This run uses the ASAP7 PDK with modified .lib files. The gates' delay, capacitance and power values were changed, so the results differ from those of the original ASAP7. The other PDK files (.lef, .gds, wire RC) are unchanged.

--- src/rtl/apb_2slv_master_ctrl_pkg.sv ---
// Shared types and default sizes for the two-slave APB3 master controller.
//   apb_state_e : bus phase of the master (IDLE, SETUP, ACCESS)
//   apb_slv_e   : slave selected by the address MSB (SLV1 when 0, SLV2 when 1)
package apb_2slv_master_ctrl_pkg;

    localparam int unsigned DEFAULT_AW        = 9;
    localparam int unsigned DEFAULT_DW        = 8;
    localparam int unsigned DEFAULT_TO_CYCLES = 16;

    typedef enum logic [1:0] {
        IDLE,
        SETUP,
        ACCESS
    } apb_state_e;

    typedef enum logic {
        SLV1,
        SLV2
    } apb_slv_e;

endpackage

--- src/rtl/apb_2slv_master_ctrl.sv ---
// APB3 master controller for a two-slave APB subsystem.
// Takes requests from the user side and sequences them onto the bus as
// IDLE -> SETUP -> ACCESS. The address MSB picks slave 1 (0) or slave 2 (1).
// A request arriving at ACCESS completion chains straight into the next SETUP.
//
// Optional feature: define APB_TIMEOUT_EN to abort an ACCESS phase after
// TO_CYCLES stalled cycles (o_done with o_slverr=1). Without it the master
// waits for i_pready indefinitely.
//
// Ports
//   pclk, presetn          : clock, asynchronous active-low reset
//   i_ptransfer            : request valid (sampled in IDLE and at ACCESS completion)
//   i_pwrite               : request direction, 1 = write
//   i_pwaddr / i_praddr    : write / read address
//   i_pwdata               : write data
//   o_prdata               : last good read data (registered)
//   o_done, o_slverr       : one-cycle completion pulse and its error flag
//   o_psel1, o_psel2       : APB selects
//   o_penable, o_pwrite    : APB enable and direction
//   o_paddr, o_pwdata      : APB address and write data
//   i_pready, i_pslverr    : response from the selected slave
//   i_prdata1, i_prdata2   : read data from slave 1 / slave 2
module apb_2slv_master_ctrl
    import apb_2slv_master_ctrl_pkg::*;
#(
    parameter int unsigned AW        = DEFAULT_AW,
    parameter int unsigned DW        = DEFAULT_DW,
    parameter int unsigned TO_CYCLES = DEFAULT_TO_CYCLES
) (
    input  logic          pclk,
    input  logic          presetn,
    input  logic          i_ptransfer,
    input  logic          i_pwrite,
    input  logic [AW-1:0] i_pwaddr,
    input  logic [DW-1:0] i_pwdata,
    input  logic [AW-1:0] i_praddr,
    output logic [DW-1:0] o_prdata,
    output logic          o_done,
    output logic          o_slverr,
    output logic          o_psel1,
    output logic          o_psel2,
    output logic          o_penable,
    output logic          o_pwrite,
    output logic [AW-1:0] o_paddr,
    output logic [DW-1:0] o_pwdata,
    input  logic          i_pready,
    input  logic [DW-1:0] i_prdata1,
    input  logic [DW-1:0] i_prdata2,
    input  logic          i_pslverr
);

    apb_state_e    state_q;
    apb_slv_e      slv_q;
    logic [AW-1:0] addr_q;
    logic          write_q;
    logic [DW-1:0] wdata_q;
    logic [DW-1:0] prdata_q;
    logic          psel1_q;
    logic          psel2_q;
    logic          penable_q;
    logic          done_q;
    logic          slverr_q;

    logic [AW-1:0] cap_addr;
    apb_slv_e      cap_slv;
    logic          start;
    logic          to_hit;

    always_comb begin
        cap_addr = i_pwrite ? i_pwaddr : i_praddr;
        cap_slv  = cap_addr[AW-1] ? SLV2 : SLV1;
        // A new request is taken in IDLE or on the completing ACCESS cycle.
        start    = i_ptransfer &
                   ((state_q == IDLE) | ((state_q == ACCESS) & i_pready));
    end

`ifdef APB_TIMEOUT_EN
    localparam int unsigned ToW = $clog2(TO_CYCLES + 1);

    logic [ToW-1:0] to_cnt_q;

    // Fires on the TO_CYCLES-th stalled ACCESS cycle.
    assign to_hit = (state_q == ACCESS) && !i_pready &&
                    (to_cnt_q == ToW'(TO_CYCLES - 1));

    always_ff @(posedge pclk or negedge presetn) begin
        if (!presetn) begin
            to_cnt_q <= '0;
        end else if (start) begin
            to_cnt_q <= '0;
        end else if ((state_q == ACCESS) && !i_pready) begin
            to_cnt_q <= to_cnt_q + 1'b1;
        end
    end
`else
    logic unused_to_cycles;
    assign unused_to_cycles = ^TO_CYCLES;
    assign to_hit           = 1'b0;
`endif

    always_ff @(posedge pclk or negedge presetn) begin
        if (!presetn) begin
            state_q   <= IDLE;
            slv_q     <= SLV1;
            addr_q    <= '0;
            write_q   <= 1'b0;
            wdata_q   <= '0;
            prdata_q  <= '0;
            psel1_q   <= 1'b0;
            psel2_q   <= 1'b0;
            penable_q <= 1'b0;
            done_q    <= 1'b0;
            slverr_q  <= 1'b0;
        end else begin
            done_q <= 1'b0;
            case (state_q)
                IDLE: begin
                end
                SETUP: begin
                    state_q   <= ACCESS;
                    penable_q <= 1'b1;
                end
                ACCESS: begin
                    if (i_pready) begin
                        done_q   <= 1'b1;
                        slverr_q <= i_pslverr;
                        // Failed reads leave the previous good data in place.
                        if (!write_q && !i_pslverr) begin
                            prdata_q <= (slv_q == SLV2) ? i_prdata2 : i_prdata1;
                        end
                        state_q   <= IDLE;
                        psel1_q   <= 1'b0;
                        psel2_q   <= 1'b0;
                        penable_q <= 1'b0;
                    end else if (to_hit) begin
                        done_q    <= 1'b1;
                        slverr_q  <= 1'b1;
                        state_q   <= IDLE;
                        psel1_q   <= 1'b0;
                        psel2_q   <= 1'b0;
                        penable_q <= 1'b0;
                    end
                end
                default: state_q <= IDLE;
            endcase

            // Capture overrides the IDLE return above, so a chained request
            // keeps psel high when it targets the same slave.
            if (start) begin
                state_q   <= SETUP;
                slv_q     <= cap_slv;
                addr_q    <= cap_addr;
                write_q   <= i_pwrite;
                wdata_q   <= i_pwdata;
                psel1_q   <= (cap_slv == SLV1);
                psel2_q   <= (cap_slv == SLV2);
                penable_q <= 1'b0;
            end
        end
    end

    assign o_prdata  = prdata_q;
    assign o_done    = done_q;
    assign o_slverr  = slverr_q;
    assign o_psel1   = psel1_q;
    assign o_psel2   = psel2_q;
    assign o_penable = penable_q;
    assign o_pwrite  = write_q;
    assign o_paddr   = addr_q;
    assign o_pwdata  = wdata_q;

endmodule

--- config.mk ---
export PLATFORM = asap7
export DESIGN_NAME = apb_2slv_master_ctrl
export DESIGN_NICKNAME = d
export VERILOG_FILES = /design/src/rtl/apb_2slv_master_ctrl_pkg.sv /design/src/rtl/apb_2slv_master_ctrl.sv
export SDC_FILE = /design/constraint.sdc
export NUM_CORES = 1
export LEC_CHECK = 0
export BUFFER_PORTS_ARGS = -buffer_cell BUFx2_ASAP7_75t_R
export CAP_MARGIN = 25
export CORE_MARGIN = 1
export CORE_UTILIZATION = 45
export CORNER = TC
export DETAILED_ROUTE_END_ITERATION = 7
export PLACE_DENSITY = 0.88
export SKIP_CTS_REPAIR_TIMING = 1
export SYNTH_ARGS = -nofsm -noshare
export SYNTH_HDL_FRONTEND = slang
export SYNTH_SLANG_ARGS = --single-unit
export TC_NLDM_LIB_FILES = /design/modified/asap7sc7p5t_AO_RVT_TT_nldm_211120.lib /design/modified/asap7sc7p5t_INVBUF_RVT_TT_nldm_220122.lib /design/modified/asap7sc7p5t_OA_RVT_TT_nldm_211120.lib /design/modified/asap7sc7p5t_SIMPLE_RVT_TT_nldm_211120.lib /design/modified/asap7sc7p5t_SEQ_RVT_TT_nldm_220123.lib
export TNS_END_PERCENT = 10
--- constraint.sdc ---
# times in ps, capacitances in fF
create_clock -name pclk -period 285 [get_ports pclk]
set_clock_uncertainty 10 [all_clocks]
set_input_delay 57 -clock pclk [delete_from_list [all_inputs] [get_ports pclk]]
set_output_delay 57 -clock pclk [all_outputs]
set_load 2 [all_outputs]
--- asap7_excerpts/config.mk ---
# Excerpt of asap7/config.mk
# A value set with ?= is a default, which the design's own settings replace.
export DONT_USE_CELLS          = *x1p*_ASAP7* *xp*_ASAP7*
export DONT_USE_CELLS          += SDF* ICG*
export MIN_ROUTING_LAYER       ?= M2
export MIN_CLK_ROUTING_LAYER   ?= M4
export MAX_ROUTING_LAYER       ?= M7
--- asap7_excerpts/tech.lef ---
# Excerpt of asap7/lef/asap7_tech_1x_201209.lef
LAYER M1
  TYPE ROUTING ;
  DIRECTION VERTICAL ;
  PITCH 0.036 ;
  WIDTH 0.018 ;
END M1
LAYER M2
  TYPE ROUTING ;
  DIRECTION HORIZONTAL ;
  WIDTH 0.018 ;
  PITCH 0.045 0.036 ;
END M2
LAYER M3
  TYPE ROUTING ;
  DIRECTION VERTICAL ;
  PITCH 0.036 ;
  WIDTH 0.018 ;
END M3
LAYER M4
  TYPE ROUTING ;
  DIRECTION HORIZONTAL ;
  PITCH 0.048 ;
  WIDTH 0.024 ;
END M4
LAYER M5
  TYPE ROUTING ;
  DIRECTION VERTICAL ;
  PITCH 0.048 ;
  WIDTH 0.024 ;
END M5
LAYER M6
  TYPE ROUTING ;
  DIRECTION HORIZONTAL ;
  PITCH 0.064 ;
  WIDTH 0.032 ;
END M6
LAYER M7
  TYPE ROUTING ;
  DIRECTION VERTICAL ;
  PITCH 0.064 ;
  WIDTH 0.032 ;
  TYPE ROUTING ;
  DIRECTION VERTICAL ;
END M7
# Excerpt of asap7/lef/asap7sc7p5t_28_R_1x_220121a.lef
SITE asap7sc7p5t
  CLASS CORE ;
  SIZE 0.054 BY 0.270 ;
END asap7sc7p5t
--- asap7_excerpts/setRC.tcl ---
# Excerpt of asap7/setRC.tcl
# kohm/um and fF/um, for estimates until the routed wires are extracted.
set_layer_rc -layer M2 -resistance 4.62311E-02 -capacitance 1.84542E-01
set_layer_rc -layer M3 -resistance 3.63251E-02 -capacitance 1.53955E-01
set_layer_rc -layer M4 -resistance 2.03083E-02 -capacitance 1.89434E-01
set_layer_rc -layer M5 -resistance 1.93005E-02 -capacitance 1.71593E-01
set_layer_rc -layer M6 -resistance 1.18619E-02 -capacitance 1.76146E-01
set_layer_rc -layer M7 -resistance 1.25311E-02 -capacitance 1.47030E-01
set_wire_rc -signal -resistance 3.23151E-02 -capacitance 1.73323E-01
set_wire_rc -clock -resistance 5.13971E-02 -capacitance 1.44549E-01
--- asap7_excerpts/modified/cells.lib ---
/* Modified .lib (not the original ASAP7 values) */
/* An excerpt, not the whole library; the values are the modified ones that the flow read. It holds,
   for a selection of cell families, the type with the most total area after synthesis of run 1. It
   also covers part of the worst setup path after layout of run 1. Delay tables are given for some
   arcs of that path, cut to the rows and columns near its slews and loads. Where several tables fit
   an arc's edges, the slowest sets its delay; tables that set no delay on this path are left out.
   The other tables are samples, cut to their first index points. Units and nominal conditions, the
   same in each file, are given once. Everything else is left out. */
/* /design/modified/asap7sc7p5t_AO_RVT_TT_nldm_211120.lib (modified) */
library (asap7sc7p5t_AO_RVT_TT_nldm_211120) {
  delay_model : table_lookup;
  capacitive_load_unit (1,ff);
  leakage_power_unit : "1pW";
  time_unit : "1ps";
  voltage_unit : "1V";
  nom_voltage : 0.7;
  lu_table_template (delay_template_7x7_x1) {
    variable_1 : input_net_transition;
    variable_2 : total_output_net_capacitance;
  }
  cell (AO21x1_ASAP7_75t_R) {
    area : 0.08748;
    leakage_power () {
      value : 100.706;
    }
    pin (Y) {
      direction : output;
      function : "(A1 * A2) + (B)";
    }
    pin (A1) {
      direction : input;
      capacitance : 0.461501;
      rise_capacitance : 0.461501;
      fall_capacitance : 0.454408;
    }
    pin (A2) {
      direction : input;
      capacitance : 0.473117;
      rise_capacitance : 0.473117;
      fall_capacitance : 0.472776;
    }
    pin (B) {
      direction : input;
      capacitance : 0.473712;
      rise_capacitance : 0.468543;
      fall_capacitance : 0.473712;
    }
  }
  cell (AOI21x1_ASAP7_75t_R) {
    area : 0.11664;
    pin (Y) {
      direction : output;
      function : "(!A1 * !B) + (!A2 * !B)";
      timing () {
        related_pin : "B";
        timing_sense : negative_unate;
        timing_type : combinational;
        when : "(A1 * !A2)";
        cell_rise (delay_template_7x7_x1) {
          index_1 ("10, 20");
          index_2 ("0.36, 0.72");
          values ( \
            "13.6022, 15.5154", \
            "17.2618, 19.6424" \
          );
        }
      }
    }
    pin (A1) {
      direction : input;
      capacitance : 0.923392;
      rise_capacitance : 0.912029;
      fall_capacitance : 0.923392;
    }
    pin (A2) {
      direction : input;
      capacitance : 0.79953;
      rise_capacitance : 0.79953;
      fall_capacitance : 0.798846;
    }
    pin (B) {
      direction : input;
      capacitance : 0.941527;
      rise_capacitance : 0.941527;
      fall_capacitance : 0.939892;
    }
  }
}
/* /design/modified/asap7sc7p5t_INVBUF_RVT_TT_nldm_220122.lib (modified) */
library (asap7sc7p5t_INVBUF_RVT_TT_nldm_211120) {
  lu_table_template (delay_template_7x7_x1) {
    variable_1 : input_net_transition;
    variable_2 : total_output_net_capacitance;
  }
  power_lut_template (power_template_7x7_x1) {
    variable_1 : input_transition_time;
    variable_2 : total_output_net_capacitance;
  }
  cell (BUFx2_ASAP7_75t_R) {
    area : 0.0729;
    leakage_power () {
      value : 100.955;
    }
    pin (Y) {
      direction : output;
      function : "A";
      timing () {
        related_pin : "A";
        timing_sense : positive_unate;
        timing_type : combinational;
        cell_rise (delay_template_7x7_x1) {
          index_1 ("5, 10");
          index_2 ("1.44, 2.88");
          values ( \
            "20.7383, 24.7986", \
            "22.9152, 26.8902" \
          );
        }
      }
    }
    pin (A) {
      direction : input;
      capacitance : 0.384681;
      rise_capacitance : 0.384681;
      fall_capacitance : 0.384646;
    }
  }
  cell (INVx1_ASAP7_75t_R) {
    area : 0.04374;
    leakage_power () {
      value : 44.5082;
    }
    pin (Y) {
      direction : output;
      function : "!A";
      internal_power () {
        related_pin : "A";
        rise_power (power_template_7x7_x1) {
          index_1 ("5, 10, 20");
          index_2 ("0.72, 1.44");
          values ( \
            "0.0826717, 0.0848348", \
            "0.0790412, 0.0810818", \
            "0.0777682, 0.0790582" \
          );
        }
      }
    }
    pin (A) {
      direction : input;
      capacitance : 0.483544;
      rise_capacitance : 0.483544;
      fall_capacitance : 0.483325;
    }
  }
  cell (INVx5_ASAP7_75t_R) {
    area : 0.10206;
    pin (Y) {
      direction : output;
      function : "!A";
      timing () {
        related_pin : "A";
        timing_sense : negative_unate;
        timing_type : combinational;
        cell_fall (delay_template_7x7_x1) {
          index_1 ("20, 40, 80, 160");
          index_2 ("5.76, 11.52");
          values ( \
            "20.9524, 28.851", \
            "27.7978, 38.6612", \
            "36.4999, 51.5191", \
            "47.9431, 68.4198" \
          );
        }
      }
    }
    pin (A) {
      direction : input;
      capacitance : 2.26784;
      rise_capacitance : 2.26742;
      fall_capacitance : 2.26784;
    }
  }
}
/* /design/modified/asap7sc7p5t_OA_RVT_TT_nldm_211120.lib (modified) */
library (asap7sc7p5t_OA_RVT_TT_nldm_211120) {
  lu_table_template (delay_template_7x7_x1) {
    variable_1 : input_net_transition;
    variable_2 : total_output_net_capacitance;
  }
  cell (OA21x2_ASAP7_75t_R) {
    area : 0.10206;
    leakage_power () {
      value : 138.701;
    }
    pin (Y) {
      direction : output;
      function : "(A1 * B) + (A2 * B)";
    }
    pin (A1) {
      direction : input;
      capacitance : 0.449294;
      rise_capacitance : 0.443187;
      fall_capacitance : 0.449294;
    }
    pin (A2) {
      direction : input;
      capacitance : 0.473762;
      rise_capacitance : 0.472978;
      fall_capacitance : 0.473762;
    }
    pin (B) {
      direction : input;
      capacitance : 0.46385;
      rise_capacitance : 0.46385;
      fall_capacitance : 0.45774;
    }
  }
  cell (OAI21x1_ASAP7_75t_R) {
    area : 0.11664;
    pin (Y) {
      direction : output;
      function : "(!A1 * !A2) + (!B)";
      timing () {
        related_pin : "B";
        timing_sense : negative_unate;
        timing_type : combinational;
        when : "(!A1 * A2)";
        cell_rise (delay_template_7x7_x1) {
          index_1 ("5, 10, 20");
          index_2 ("2.88, 5.76");
          values ( \
            "12.2222, 19.0857", \
            "14.3266, 21.2117", \
            "18.7482, 25.653" \
          );
        }
      }
    }
    pin (A1) {
      direction : input;
      capacitance : 0.901044;
      rise_capacitance : 0.901044;
      fall_capacitance : 0.888611;
    }
    pin (A2) {
      direction : input;
      capacitance : 0.771523;
      rise_capacitance : 0.771523;
      fall_capacitance : 0.771462;
    }
    pin (B) {
      direction : input;
      capacitance : 1.01306;
      rise_capacitance : 1.01133;
      fall_capacitance : 1.01306;
    }
  }
}
/* /design/modified/asap7sc7p5t_SIMPLE_RVT_TT_nldm_211120.lib (modified) */
library (asap7sc7p5t_SIMPLE_RVT_TT_nldm_211120) {
  lu_table_template (delay_template_7x7_x1) {
    variable_1 : input_net_transition;
    variable_2 : total_output_net_capacitance;
  }
  power_lut_template (power_template_7x7_x1) {
    variable_1 : input_transition_time;
    variable_2 : total_output_net_capacitance;
  }
  cell (AND2x2_ASAP7_75t_R) {
    area : 0.08748;
    leakage_power () {
      value : 146.79;
    }
    pin (Y) {
      direction : output;
      function : "(A * B)";
      internal_power () {
        related_pin : "B";
        rise_power (power_template_7x7_x1) {
          index_1 ("5, 10, 20");
          index_2 ("1.44, 2.88, 5.76");
          values ( \
            "0.0963034, 0.100663, 0.105128", \
            "0.0944433, 0.0987553, 0.103322", \
            "0.0910926, 0.0935952, 0.0975777" \
          );
        }
      }
    }
    pin (A) {
      direction : input;
      capacitance : 0.434993;
      rise_capacitance : 0.434993;
      fall_capacitance : 0.423093;
    }
    pin (B) {
      direction : input;
      capacitance : 0.47369;
      rise_capacitance : 0.473422;
      fall_capacitance : 0.47369;
    }
  }
  cell (AND2x4_ASAP7_75t_R) {
    area : 0.1458;
    pin (Y) {
      direction : output;
      function : "(A * B)";
      timing () {
        related_pin : "B";
        timing_sense : positive_unate;
        timing_type : combinational;
        cell_fall (delay_template_7x7_x1) {
          index_1 ("20, 40");
          index_2 ("2.88, 5.76");
          values ( \
            "39.6233, 44.7621", \
            "50.25, 55.4953" \
          );
        }
      }
    }
    pin (A) {
      direction : input;
      capacitance : 0.920538;
      rise_capacitance : 0.920538;
      fall_capacitance : 0.900126;
    }
    pin (B) {
      direction : input;
      capacitance : 0.887775;
      rise_capacitance : 0.886905;
      fall_capacitance : 0.887775;
    }
  }
  cell (NAND2x1_ASAP7_75t_R) {
    area : 0.08748;
    leakage_power () {
      value : 106.746;
    }
    pin (Y) {
      direction : output;
      function : "(!A) + (!B)";
      timing () {
        related_pin : "A";
        timing_sense : negative_unate;
        timing_type : combinational;
        cell_rise (delay_template_7x7_x1) {
          index_1 ("5, 10");
          index_2 ("0.72, 1.44");
          values ( \
            "16.0845, 20.679", \
            "18.7434, 23.4887" \
          );
        }
      }
    }
    pin (A) {
      direction : input;
      capacitance : 0.841656;
      rise_capacitance : 0.841656;
      fall_capacitance : 0.810875;
    }
    pin (B) {
      direction : input;
      capacitance : 0.841781;
      rise_capacitance : 0.840517;
      fall_capacitance : 0.841781;
    }
  }
  cell (NOR2x1_ASAP7_75t_R) {
    area : 0.08748;
    leakage_power () {
      value : 65.6502;
    }
    pin (Y) {
      direction : output;
      function : "(!A * !B)";
      timing () {
        related_pin : "A";
        timing_sense : negative_unate;
        timing_type : combinational;
        cell_rise (delay_template_7x7_x1) {
          index_1 ("5, 10, 20");
          index_2 ("0.72, 1.44, 2.88");
          values ( \
            "14.529, 18.9211, 27.5735", \
            "16.8828, 21.3095, 30.007", \
            "20.62, 25.5458, 34.2899" \
          );
        }
      }
    }
    pin (A) {
      direction : input;
      capacitance : 0.951292;
      rise_capacitance : 0.915556;
      fall_capacitance : 0.951292;
    }
    pin (B) {
      direction : input;
      capacitance : 0.966321;
      rise_capacitance : 0.966321;
      fall_capacitance : 0.963974;
    }
  }
  cell (OR4x1_ASAP7_75t_R) {
    area : 0.10206;
    leakage_power () {
      value : 69.285;
    }
    pin (Y) {
      direction : output;
      function : "(A) + (B) + (C) + (D)";
      timing () {
        related_pin : "A";
        timing_sense : positive_unate;
        timing_type : combinational;
        cell_rise (delay_template_7x7_x1) {
          index_1 ("5, 10");
          index_2 ("0.72, 1.44");
          values ( \
            "17.0056, 20.8684", \
            "19.1412, 22.9857" \
          );
        }
      }
    }
    pin (A) {
      direction : input;
      capacitance : 0.482902;
      rise_capacitance : 0.482902;
      fall_capacitance : 0.479923;
    }
    pin (B) {
      direction : input;
      capacitance : 0.447003;
      rise_capacitance : 0.43827;
      fall_capacitance : 0.447003;
    }
    pin (C) {
      direction : input;
      capacitance : 0.443699;
      rise_capacitance : 0.434993;
      fall_capacitance : 0.443699;
    }
    pin (D) {
      direction : input;
      capacitance : 0.459458;
      rise_capacitance : 0.449382;
      fall_capacitance : 0.459458;
    }
  }
  cell (TIEHIx1_ASAP7_75t_R) {
    area : 0.04374;
    leakage_power () {
      value : 1.20126;
    }
    pin (H) {
      direction : output;
      function : "1";
    }
  }
}
/* /design/modified/asap7sc7p5t_SEQ_RVT_TT_nldm_220123.lib (modified) */
library (asap7sc7p5t_SEQ_RVT_TT_nldm_220123) {
  lu_table_template (delay_template_7x7) {
    variable_1 : input_net_transition;
    variable_2 : total_output_net_capacitance;
  }
  power_lut_template (passive_power_template_7x1) {
    variable_1 : input_transition_time;
  }
  cell (DFFASRHQNx1_ASAP7_75t_R) {
    area : 0.37908;
    leakage_power () {
      value : 204.874;
    }
    pin (QN) {
      direction : output;
      function : "IQN";
      timing () {
        related_pin : "CLK";
        timing_sense : non_unate;
        timing_type : rising_edge;
        cell_fall (delay_template_7x7) {
          index_1 ("20, 40, 80");
          index_2 ("1.44, 2.88, 5.76");
          values ( \
            "69.5386, 79.5368, 94.3115", \
            "75.7701, 85.7713, 100.55", \
            "84.8101, 94.8142, 109.597" \
          );
        }
      }
    }
    pin (CLK) {
      direction : input;
      capacitance : 0.393464;
      rise_capacitance : 0.393464;
      fall_capacitance : 0.391932;
      internal_power () {
        when : "(!D * !RESETN * !SETN * !QN)";
        rise_power (passive_power_template_7x1) {
          index_1 ("5, 10");
          values ( \
            "0.170889, 0.169029" \
          );
        }
      }
    }
    pin (D) {
      direction : input;
      capacitance : 0.477427;
      rise_capacitance : 0.477427;
      fall_capacitance : 0.474942;
    }
    pin (RESETN) {
      direction : input;
      capacitance : 0.628821;
      rise_capacitance : 0.628821;
      fall_capacitance : 0.626725;
    }
    pin (SETN) {
      direction : input;
      capacitance : 0.917532;
      rise_capacitance : 0.915654;
      fall_capacitance : 0.917532;
    }
    ff (IQN,IQNN) {
      clear : "!SETN";
      clocked_on : "CLK";
      next_state : "!D";
      preset : "!RESETN";
    }
  }
}
Results with the modified .lib:
# Cells and area after synthesis of run 1, for the excerpt's cell types
# synth_cell_usage
cell,count,area_um2
DFFASRHQNx1,33,12.510
INVx1,41,1.793
AND2x2,20,1.750
AO21x1,19,1.662
NAND2x1,17,1.487
AOI21x1,10,1.166
OA21x2,10,1.021
BUFx2,5,0.364
OAI21x1,2,0.233
AND2x4,1,0.146
INVx5,1,0.102
OR4x1,1,0.102
NOR2x1,1,0.087
TIEHIx1,1,0.044
other types (9),20,2.202
total,182,24.669

# Cell delays on the worst setup path of the routed design of run 1
# With extracted wires. A load is pins plus wire; the timer also models wire resistance, so a delay can differ from the table's value at that load.
# layout_launch
kind,reg2reg
launch_clk_at_ps,56.4
# layout_arcs
cell,arc,edge_in_out,input_wire_delay_ps,input_transition_ps,output_load_fF,cell_delay_ps
DFFASRHQNx1,CLK to QN,rise to fall,0.0,33.0,1.91,76.8
AND2x4,B to Y,fall to fall,0.2,35.0,1.98,45.9
OAI21x1,B to Y,fall to rise,0.1,14.8,3.25,17.2
INVx5,A to Y,rise to fall,0.3,47.3,10.07,37.4
OA211x2,B to Y,fall to fall,1.4,47.5,1.09,58.3
AOI21x1,B to Y,fall to rise,0.1,16.6,0.61,17.6
# layout_path_end
t_arrival_ps,311.6
required_ps,312.2
path_slack_ps,0.6

Results with the modified .lib:
==> flow_metrics.tcl, run 1 <==
set metrics [dict create \
    wl_um 507 \
    numClockSinks 33 \
    rsz0062_at_grt "yes" \
    powerDensity_nw_per_um2 11330 \
    grt_max_degree 34 \
    wl_m2_um 165 \
    dp_slack_ps -3.382 \
    max-cap-violations 0 \
    dp_cells 343 \
    ios 79 \
    cpMaxStageDelayCell "DFFASRHQNx1" \
    synth_top_area_cell "DFFASRHQNx1" \
    vias 1909 \
    drt_pass1_iterations 2 \
    synth.avg_cell_area_um2 0.1355 \
    fmax_mhz 3516 \
    post-route-period-util_pct 99.80 \
    ir_worst_vdd_v 0.003003 \
    setup_viol 0 \
    synthDistinctLibCells 23 \
    area_growth_pct 38.06 \
    grt-ovfl-total 0 \
    crit_fanout 18 \
    start_util_pct 46.08 \
    final_hold_viol_count 0 \
    htreeDepth 2 \
    clk_pin_slew_worst_paths_ps 33 \
    syn-cell-area_um2 24.67 \
    place_hpwl_um 410.3 \
    synth_commonest_cells "INVx1 (41), DFFASRHQNx1 (33), AND2x2 (20), AO21x1 (19), NAND2x1 (17)" \
    cts-root-buf "BUFx2" \
    grtUsageTotal_pct 7.321 \
    netlist_top_cells_area "DFFASRHQNx1 (51%), INVx1 (7.3%), AND2x2 (7.1%), AO21x1 (6.7%), NAND2x1 (6.0%)" \
    synthArstFlopShare_pct 100.0 \
    critPathCaptureType "flip-flop" \
    path_class "reg2reg" \
    routed_via_density 5.439 \
    cts_buffers 5 \
    fin_cells 351 \
    drt_iter0_markers 60 \
    m4_length_um 72 \
    cts_tree "built" \
    wl_m3_um 236 \
    status "finished clean" \
    synth_top_area_share_pct 50.71 \
    ys_warn_count 1 \
    coreArea_um2 53.54 \
    min_path_type "in2async" \
    hold_ws_ps 7.191 \
    slew_violations 0 \
    die_h_um 9.404 \
    seq_area_frac_synth_pct 50.71 \
    critPathLaunchType "flip-flop" \
    crit_required_ps 312 \
    layout-drive-gt1-share_pct 46.46 \
    post-route-min-period_ps 284.4 \
    worst_pin_slew_ps 152.9 \
    ys_ff_latch 33 \
    gp_congestion 0.5351 \
    wl_per_cell_um 1.444 \
    grt_pass1_wl_um 821 \
    ys.flop_type "DFFASRHQNx1" \
    cp_cell_sequence "AND2x4 > OAI21x1 > INVx5 > OA211x2 > AOI21x1" \
    die_w_um 9.404 \
    slew_headroom_pct 52.23 \
    p_leak_nw 18.52 \
    fillers 302 \
    antennaDiodeCount 0 \
    rows 27 \
    ant_nets 0 \
    cts_buffer_depth 2 \
    grt_pass1_vias 1943 \
    cpPeakStageDelay_ps 77 \
    syn_inst 182 \
    place.port_buffers 78 \
    worst-endpoint-arrival_ps 312 \
    dieArea_um2 88.44 \
    drc 0 \
    yosysMostFrequentCell "INVx1" \
    final.setup.worst_slack_ps 0.5642 \
    clk_latency_ps 57 \
    finalNetCount 344 \
]
==> cell families (layout without fill, tap and decap cells) <==
logic type / count (synthesis) / in the layout / synth area share [%]
buffers and inverters: 54 / 137 / 12.12
AO/OA/AOI/OAI: 52 / 52 / 21.81
AND/OR/NAND/NOR: 42 / 42 / 15.19
flip-flops: 33 / 33 / 50.71
other: 1 / 33 / 0.1773
==> report_power, final <==
| group | switching [mW] | internal [mW] | leakage, nW | total (mW) |
|---|---|---|---|---|
| Clock | 0.0393 | 0.0244 | 0.521 | 0.0637 |
| Combinational | 0.0969 | 0.0823 | 13.8 | 0.179 |
| Sequential | 0.0235 | 0.120 | 4.19 | 0.143 |
==> critical path: cells and delay by family, from the launching register on <==
family,cells,cell delay (ps)
buffers and inverters,1,37
flip-flops,1,77
AO/OA/AOI/OAI,3,93
AND/OR/NAND/NOR,1,46
==> routing by layer <==
layer	global-route usage (%)	vias to the layer above	share of wire (%)
M7	0	-	0
M6	0	0	0
M5	3.262	0	6.3
M4	4.611	33	14
M3	14.41	132	47
M2	13.76	993	33
M1	-	751	-
==> worst paths after layout <==
check                                             from                 endpoint  slack, ps  cells past startpoint
worst min-delay path                           presetn  o_prdata[7]$_DFFE_PN0P_          7                      1
worst min register to register  o_paddr[1]$_DFFE_PN0P_   o_paddr[1]$_DFFE_PN0P_         53                      1
max in group asynchronous                      presetn  o_pwdata[5]$_DFFE_PN0P_        220                      1
worst max register to register  state_q[0]$_DFFE_PN0P_   o_paddr[3]$_DFFE_PN0P_        0.6                      5
min in group pclk                          i_ptransfer      o_psel2$_DFFE_PN0P_         21                      2
worst max-delay path            state_q[0]$_DFFE_PN0P_   o_paddr[3]$_DFFE_PN0P_        0.6                      5
==> layout make-up <==
cell class / count / area (um2) / share of cell area (%)
Sequential cell: 33 / 12.51 / 36.73
Multi-Input combinational cell: 94 / 9.127 / 26.80
Timing Repair Buffer: 85 / 6.707 / 19.69
Inverter: 44 / 2.027 / 5.950
Tap cell: 54 / 1.575 / 4.623
Tie cell: 33 / 1.443 / 4.238
Clock buffer: 7 / 0.5978 / 1.755
Clock inverter: 1 / 0.07290 / 0.2140
==> sequential cells by signal (all words and copies together), names as in the netlist <==
name and flops:
o_pwrite 1, o_slverr 1, o_done 1, o_pwdata 8
o_psel1 1, state_q 2, o_paddr 8, o_psel2 1
o_penable 1, o_prdata 8, slv_q 1
==> metrics by stage <==
stage	instance area (um2)	util (%)	power, mW	TNS, ps
6_report	34.06	63.62	0.3860	0
2_1_floorplan	26.07	-	0.2612	-152.9
3_5_place_dp	33.37	62.34	0.3262	-21.60
5_1_grt	34.06	63.62	0.4050	-150.0
4_1_cts	34.04	63.59	0.3895	-2.124
3_3_place_gp	33.37	62.34	0.3225	0
==> placed cells by master (no fill, tap or decap), types with 2 or more instances in the layout <==
master       instances
AOI21x1             10
AO21x1              19
AND2x2              20
OA211x2              8
INVx2                3
BUFx6f               7
OA21x2              10
OAI21x1              2
BUFx4f               2
NAND2x1             17
BUFx2               83
DFFASRHQNx1         33
TIEHIx1             33
INVx1               40
No activity file was read; power rests on OpenSTA's default activity.
==> run 2, diff against run 1 <==
- CORE_UTILIZATION: 45 -> 46
- CTS_BUF_LIST: not set -> BUFx4_ASAP7_75t_R
- PLACE_DENSITY: 0.88 -> 0.9
- TNS_END_PERCENT: 10 -> 50
Results with the modified .lib:
==> run 2 against run 1 <==
The run now ends with setup timing unresolved. Cell area is 1.2% higher. Fmax shrank 0.82%. Sequential cell count stayed put. Die area decreased by 1.7%. Core utilization is 3.8 points higher. Power is 2.8% higher. Via count grew 1.9%. Hold slack worse by 2.0 ps. Clock power grew 11%. Global-route usage barely moved. First-iteration DRC count decreased by 25%.
==> flow_metrics.tcl, run 2 (synthesized netlist as in run 1, its figures left out) <==
set metrics [dict create \
    status "finished, violations left" \
    violations "setup timing" \
    multi_input_area_um2 9.360 \
    layout-drive-gt1-share_pct 47.99 \
    worstReg2RegEnd "o_paddr[6]$_DFFE_PN0P_" \
    cts-root-buf "BUFx4" \
    fillers 295 \
    critPathLaunchType "flip-flop" \
    final.setup.worst_slack_ps -1.784 \
    cpMaxStageDelayCell "DFFASRHQNx1" \
    antennaDiodeCount 0 \
    grtUsageTotal_pct 7.350 \
    area_growth_pct 39.78 \
    cts_buffer_depth 2 \
    p_sw_share_pct 40.94 \
    slew_violations 0 \
    crit_required_ps 319 \
    coreArea_um2 51.18 \
    wl_m2_um 174 \
    cpLargestDelayFamily "compound AO/OA/AOI/OAI gates" \
    cts_buffers 5 \
    fmax_mhz 3487 \
    reg2regPathDepth 5 \
    start_util_pct 48.20 \
    finalNetCount 345 \
    wl_per_cell_um 1.440 \
    fin_cells 350 \
    critPathBufInv 1 \
    place.port_buffers 78 \
    stdcell_area_um2 34.48 \
    slew_headroom_pct 51.11 \
    crit_fanout 18 \
    grt-ovfl-total 0 \
    post-route-min-period_ps 286.8 \
    endpoint "o_paddr[6]$_DFFE_PN0P_" \
    powerDensity_nw_per_um2 11510 \
    wl_um 504 \
    numClockSinks 33 \
    dieArea_um2 86.92 \
    cpPeakStageDelay_ps 75 \
    p_leak_nw 19.17 \
    power.share.clock_pct 17.8 \
    tns_ps -4.033 \
    cp_cell_sequence "AND2x4 > OAI21x1 > INVx5 > OA211x2 > AOI21x1" \
    min_path_type "in2async" \
    setup_viol 4 \
    worst_pin_slew_ps 156.4 \
    power_switching_mw 0.1625 \
    final_cell_mix "BUFx2 (78), INVx1 (40), DFFASRHQNx1 (33), TIEHIx1 (33), AND2x2 (20)" \
    grt_pass1_vias 1905 \
    ir_worst_vdd_v 0.002179 \
    die_w_um 9.323 \
    pwr-share-comb_pct 45.2 \
    wl_m3_um 229 \
    die_h_um 9.323 \
    drt_pass1_iterations 2 \
    final_hold_viol_count 0 \
    grt_pass1_wl_um 824 \
    worst-endpoint-arrival_ps 321 \
    drc 0 \
    gp_congestion 0.4995 \
    internal-power_mw 0.2345 \
    vias 1946 \
    reg2reg_from "state_q[0]$_DFFE_PN0P_" \
    routed_via_density 5.560 \
    place_hpwl_um 392.7 \
    ff2ff_setup_slack_ps -2 \
    startpoint "state_q[0]$_DFFE_PN0P_" \
    crit_cells 5 \
    place_area_um2 33.02 \
    clk_latency_ps 63 \
    clk_pin_slew_worst_paths_ps 23 \
    layout.area.seq_um2 12.51 \
    final_common_cell "BUFx2" \
    drt_iter0_markers 45 \
    ios 79 \
    post-route-period-util_pct 100.6 \
    rsz0062_at_grt "yes" \
    grt_max_degree 34 \
    dp_cells 339 \
    seqPwrFrac_pct 37.1 \
    critPathCaptureType "flip-flop" \
    path_class "reg2reg" \
    rows 26 \
    cts_tree "built" \
    finalPower_mw 0.3970 \
    m4_length_um 59 \
    htreeDepth 2 \
    max-cap-violations 0 \
    dp_slack_ps -8.874 \
    ant_nets 0 \
]
[run 2: cell count changes in the layout (fill, tap and decap cells not counted), sizes merged]
cell / change
INV: +1
[run 2: routing by layer]
layer  GRT usage (%)  part of all wire (%)  vias up
M3             13.50                    45      132
M4             3.844                    12       43
M6                 0                     0        0
M5             4.454                   7.9        0
M7                 0                     0        -
M1                 -                     -      753
M2             14.78                    35     1018
[run 2: layout make-up]
cell class | count | area share (%)
tap | 52 | 4.397
clock inverter | 2 | 0.4228
clock buffer | 6 | 1.776
tie | 33 | 4.186
timing repair buffer | 86 | 19.87
multi-input combinational | 94 | 27.15
inverter | 44 | 5.920
sequential | 33 | 36.28
[run 2: power by group through the flow]
stage / clock, mW / combinational, mW / sequential (mW)
after global routing: 0.0761 / 0.191 / 0.150
final: 0.0705 / 0.179 / 0.147
after global placement: 0 / 0.172 / 0.146
after CTS: 0.0723 / 0.175 / 0.145
after detailed placement: 0 / 0.174 / 0.147
after floorplan: 0 / 0.119 / 0.142
[run 2: stage by stage]
stage | hold slack, ps | utilization (%)
4_1_cts | 6.563 | 66.01
3_3_place_gp | 54.57 | 64.53
6_report | 5.206 | 67.38
2_1_floorplan | 23.72 | -
5_1_grt | 8.228 | 67.38
3_5_place_dp | 54.96 | 64.53
[run 2: worst reg2reg max path, stage delays in order, from the launching register on]
cell and delay [ps]:
DFFASRHQNx1 75, AND2x4 47, OAI21x1 18, INVx5 39, OA211x2 61, AOI21x1 18
[run 2: worst min path at each step]
stage / start / end / slack (ps) / cells past startpoint
finish: presetn / o_done$_DFF_PN0_ / 5 / 1
global route: presetn / o_prdata[3]$_DFFE_PN0P_ / 8 / 1
CTS: presetn / o_pwdata[6]$_DFFE_PN0P_ / 7 / 1
detailed placement: o_paddr[5]$_DFFE_PN0P_ / o_paddr[5]$_DFFE_PN0P_ / 55 / 1
global placement: o_paddr[7]$_DFFE_PN0P_ / o_paddr[7]$_DFFE_PN0P_ / 55 / 1
floorplan: presetn / o_done$_DFF_PN0_ / 24 / 0
==> run 3, diff against run 2 <==
- CORE_ASPECT_RATIO: not set -> 0.5
Results with the modified .lib:
==> run 3 against run 2 <==
The run now ends clean. Non-clock buffer count stayed put. Clock power is 4.5% lower. Fmax up 1.6%. Register-to-register slack gained 5 ps. Combinational power about the same. Critical path depth unchanged. Final cell count is 4.6% lower. Cell area shrank 2.0%. Power down 1.6%. Sequential power barely moved. Die area up 2.0%. Critical path type unchanged. Largest cell class unchanged. Largest power group unchanged.
==> flow_metrics.tcl, run 3 (synthesized netlist as in run 1, its figures left out) <==
set metrics [dict create \
    status "finished clean" \
    layout-drive-gt1-share_pct 46.98 \
    vias 1852 \
    wl_m2_um 159 \
    cts-root-buf "BUFx4" \
    cts_buffers 5 \
    ios 79 \
    max-cap-violations 0 \
    final_cell_mix "BUFx2 (78), INVx1 (40), DFFASRHQNx1 (33), TIEHIx1 (33), AND2x2 (20)" \
    crit_fanout 18 \
    finalNetCount 345 \
    drt_pass1_iterations 3 \
    clk_latency_ps 63 \
    dr.max_layer_used "M5" \
    ff2ff_setup_slack_ps 3 \
    critPathLaunchType "flip-flop" \
    cpMaxStageDelayCell "DFFASRHQNx1" \
    layout.area.seq_um2 12.51 \
    cp_cell_sequence "AND2x4 > OAI21x1 > INVx5 > OA211x2 > AOI21x1" \
    slew_violations 0 \
    final_common_cell "BUFx2" \
    powerDensity_nw_per_um2 11560 \
    grt_max_degree 34 \
    critPathBufInv 1 \
    stdcell_area_um2 33.78 \
    crit_required_ps 320 \
    cts_tree "built" \
    place_hpwl_um 404 \
    fmax_mhz 3543 \
    cts_buffer_depth 2 \
    post-route-min-period_ps 282.3 \
    final_hold_viol_count 0 \
    reg2regPathDepth 5 \
    rsz0062_at_grt "yes" \
    gp_congestion 0.5289 \
    die_h_um 7.178 \
    wl_um 496 \
    wl_per_cell_um 1.485 \
    start_util_pct 49.21 \
    clk_pin_slew_worst_paths_ps 24 \
    area_growth_pct 36.94 \
    grt-ovfl-total 0 \
    numClockSinks 33 \
    critPathCaptureType "flip-flop" \
    htreeDepth 2 \
    antennaDiodeCount 0 \
    tns_ps 0 \
    wl_m3_um 232 \
    worst_pin_slew_ps 151.5 \
    place_area_um2 32.70 \
    p_leak_nw 18.91 \
    drc 0 \
    worstReg2RegEnd "o_paddr[5]$_DFFE_PN0P_" \
    min_path_type "in2async" \
    post-route-util_pct 67.39 \
    cpPeakStageDelay_ps 73 \
    reg2reg_from "state_q[0]$_DFFE_PN0P_" \
    die_w_um 12.36 \
    dieArea_um2 88.69 \
    grt_pass1_vias 1995 \
    place.port_buffers 78 \
    worst-endpoint-arrival_ps 317 \
    hold_ws_ps 1.481 \
    cpLargestDelayFamily "compound AO/OA/AOI/OAI gates" \
    fillers 256 \
    m4_length_um 44 \
    grt_pass1_wl_um 845 \
    ir_worst_vdd_v 0.004753 \
    multi_input_area_um2 9.185 \
    grtUsageTotal_pct 7.486 \
    coreArea_um2 50.13 \
    drt_iter0_markers 35 \
    routed_via_density 5.545 \
    post-route-period-util_pct 99.04 \
    ant_nets 0 \
    finalPower_mw 0.3905 \
    setup_viol 0 \
    path_class "reg2reg" \
    rows 18 \
    slew_headroom_pct 52.65 \
]
run 3: cell count changes in the layout (fill, tap and decap cells not counted):
cell / change
BUFx4: -1
INVx2: +2
INVx3: -1
NAND2x1: +3
NAND2x2: -3
run 3: power breakdown:
group,switching (mW),internal (mW)
Combinational,0.0952,0.0834
Sequential,0.0246,0.120
Clock,0.0409,0.0264
Total,0.161,0.230
run 3: per-layer routing:
metal	GRT usage, %	up-vias
M4	2.760	63
M1	-	753
M6	0	0
M7	0	-
M2	14.18	915
M3	14.76	121
M5	5.545	0
run 3: worst max path at each step:
| stage | cells after the start | from | to | slack (ps) |
|---|---|---|---|---|
| after floorplan | 6 | state_q[0]$_DFFE_PN0P_ | o_paddr[0]$_DFFE_PN0P_ | -16 |
| after global placement | 6 | i_ptransfer | o_paddr[0]$_DFFE_PN0P_ | 0.8 |
| after detailed placement | 6 | i_ptransfer | o_paddr[6]$_DFFE_PN0P_ | -3 |
| after CTS | 2 | slv_q$_DFFE_PN0P_ | o_paddr[8] | -24 |
| after global routing | 5 | state_q[0]$_DFFE_PN0P_ | o_paddr[4]$_DFFE_PN0P_ | -8 |
| final | 5 | state_q[0]$_DFFE_PN0P_ | o_paddr[5]$_DFFE_PN0P_ | 3 |
run 3: final cells by class:
type	instances	area share (%)
clock buffer	5	1.511
clock inverter	3	0.5611
inverter	44	6.042
multi-input combinational	94	27.19
sequential	33	37.03
tap	36	3.107
tie	33	4.273
timing repair buffer	86	20.28
run 3: per-stage QoR:
step,std cells,setup WS (ps)
after floorplan,214,-16.47
after global placement,324,0.7684
after detailed placement,324,-3.421
after CTS,332,-23.51
after global routing,334,-8.434
final,334,2.743
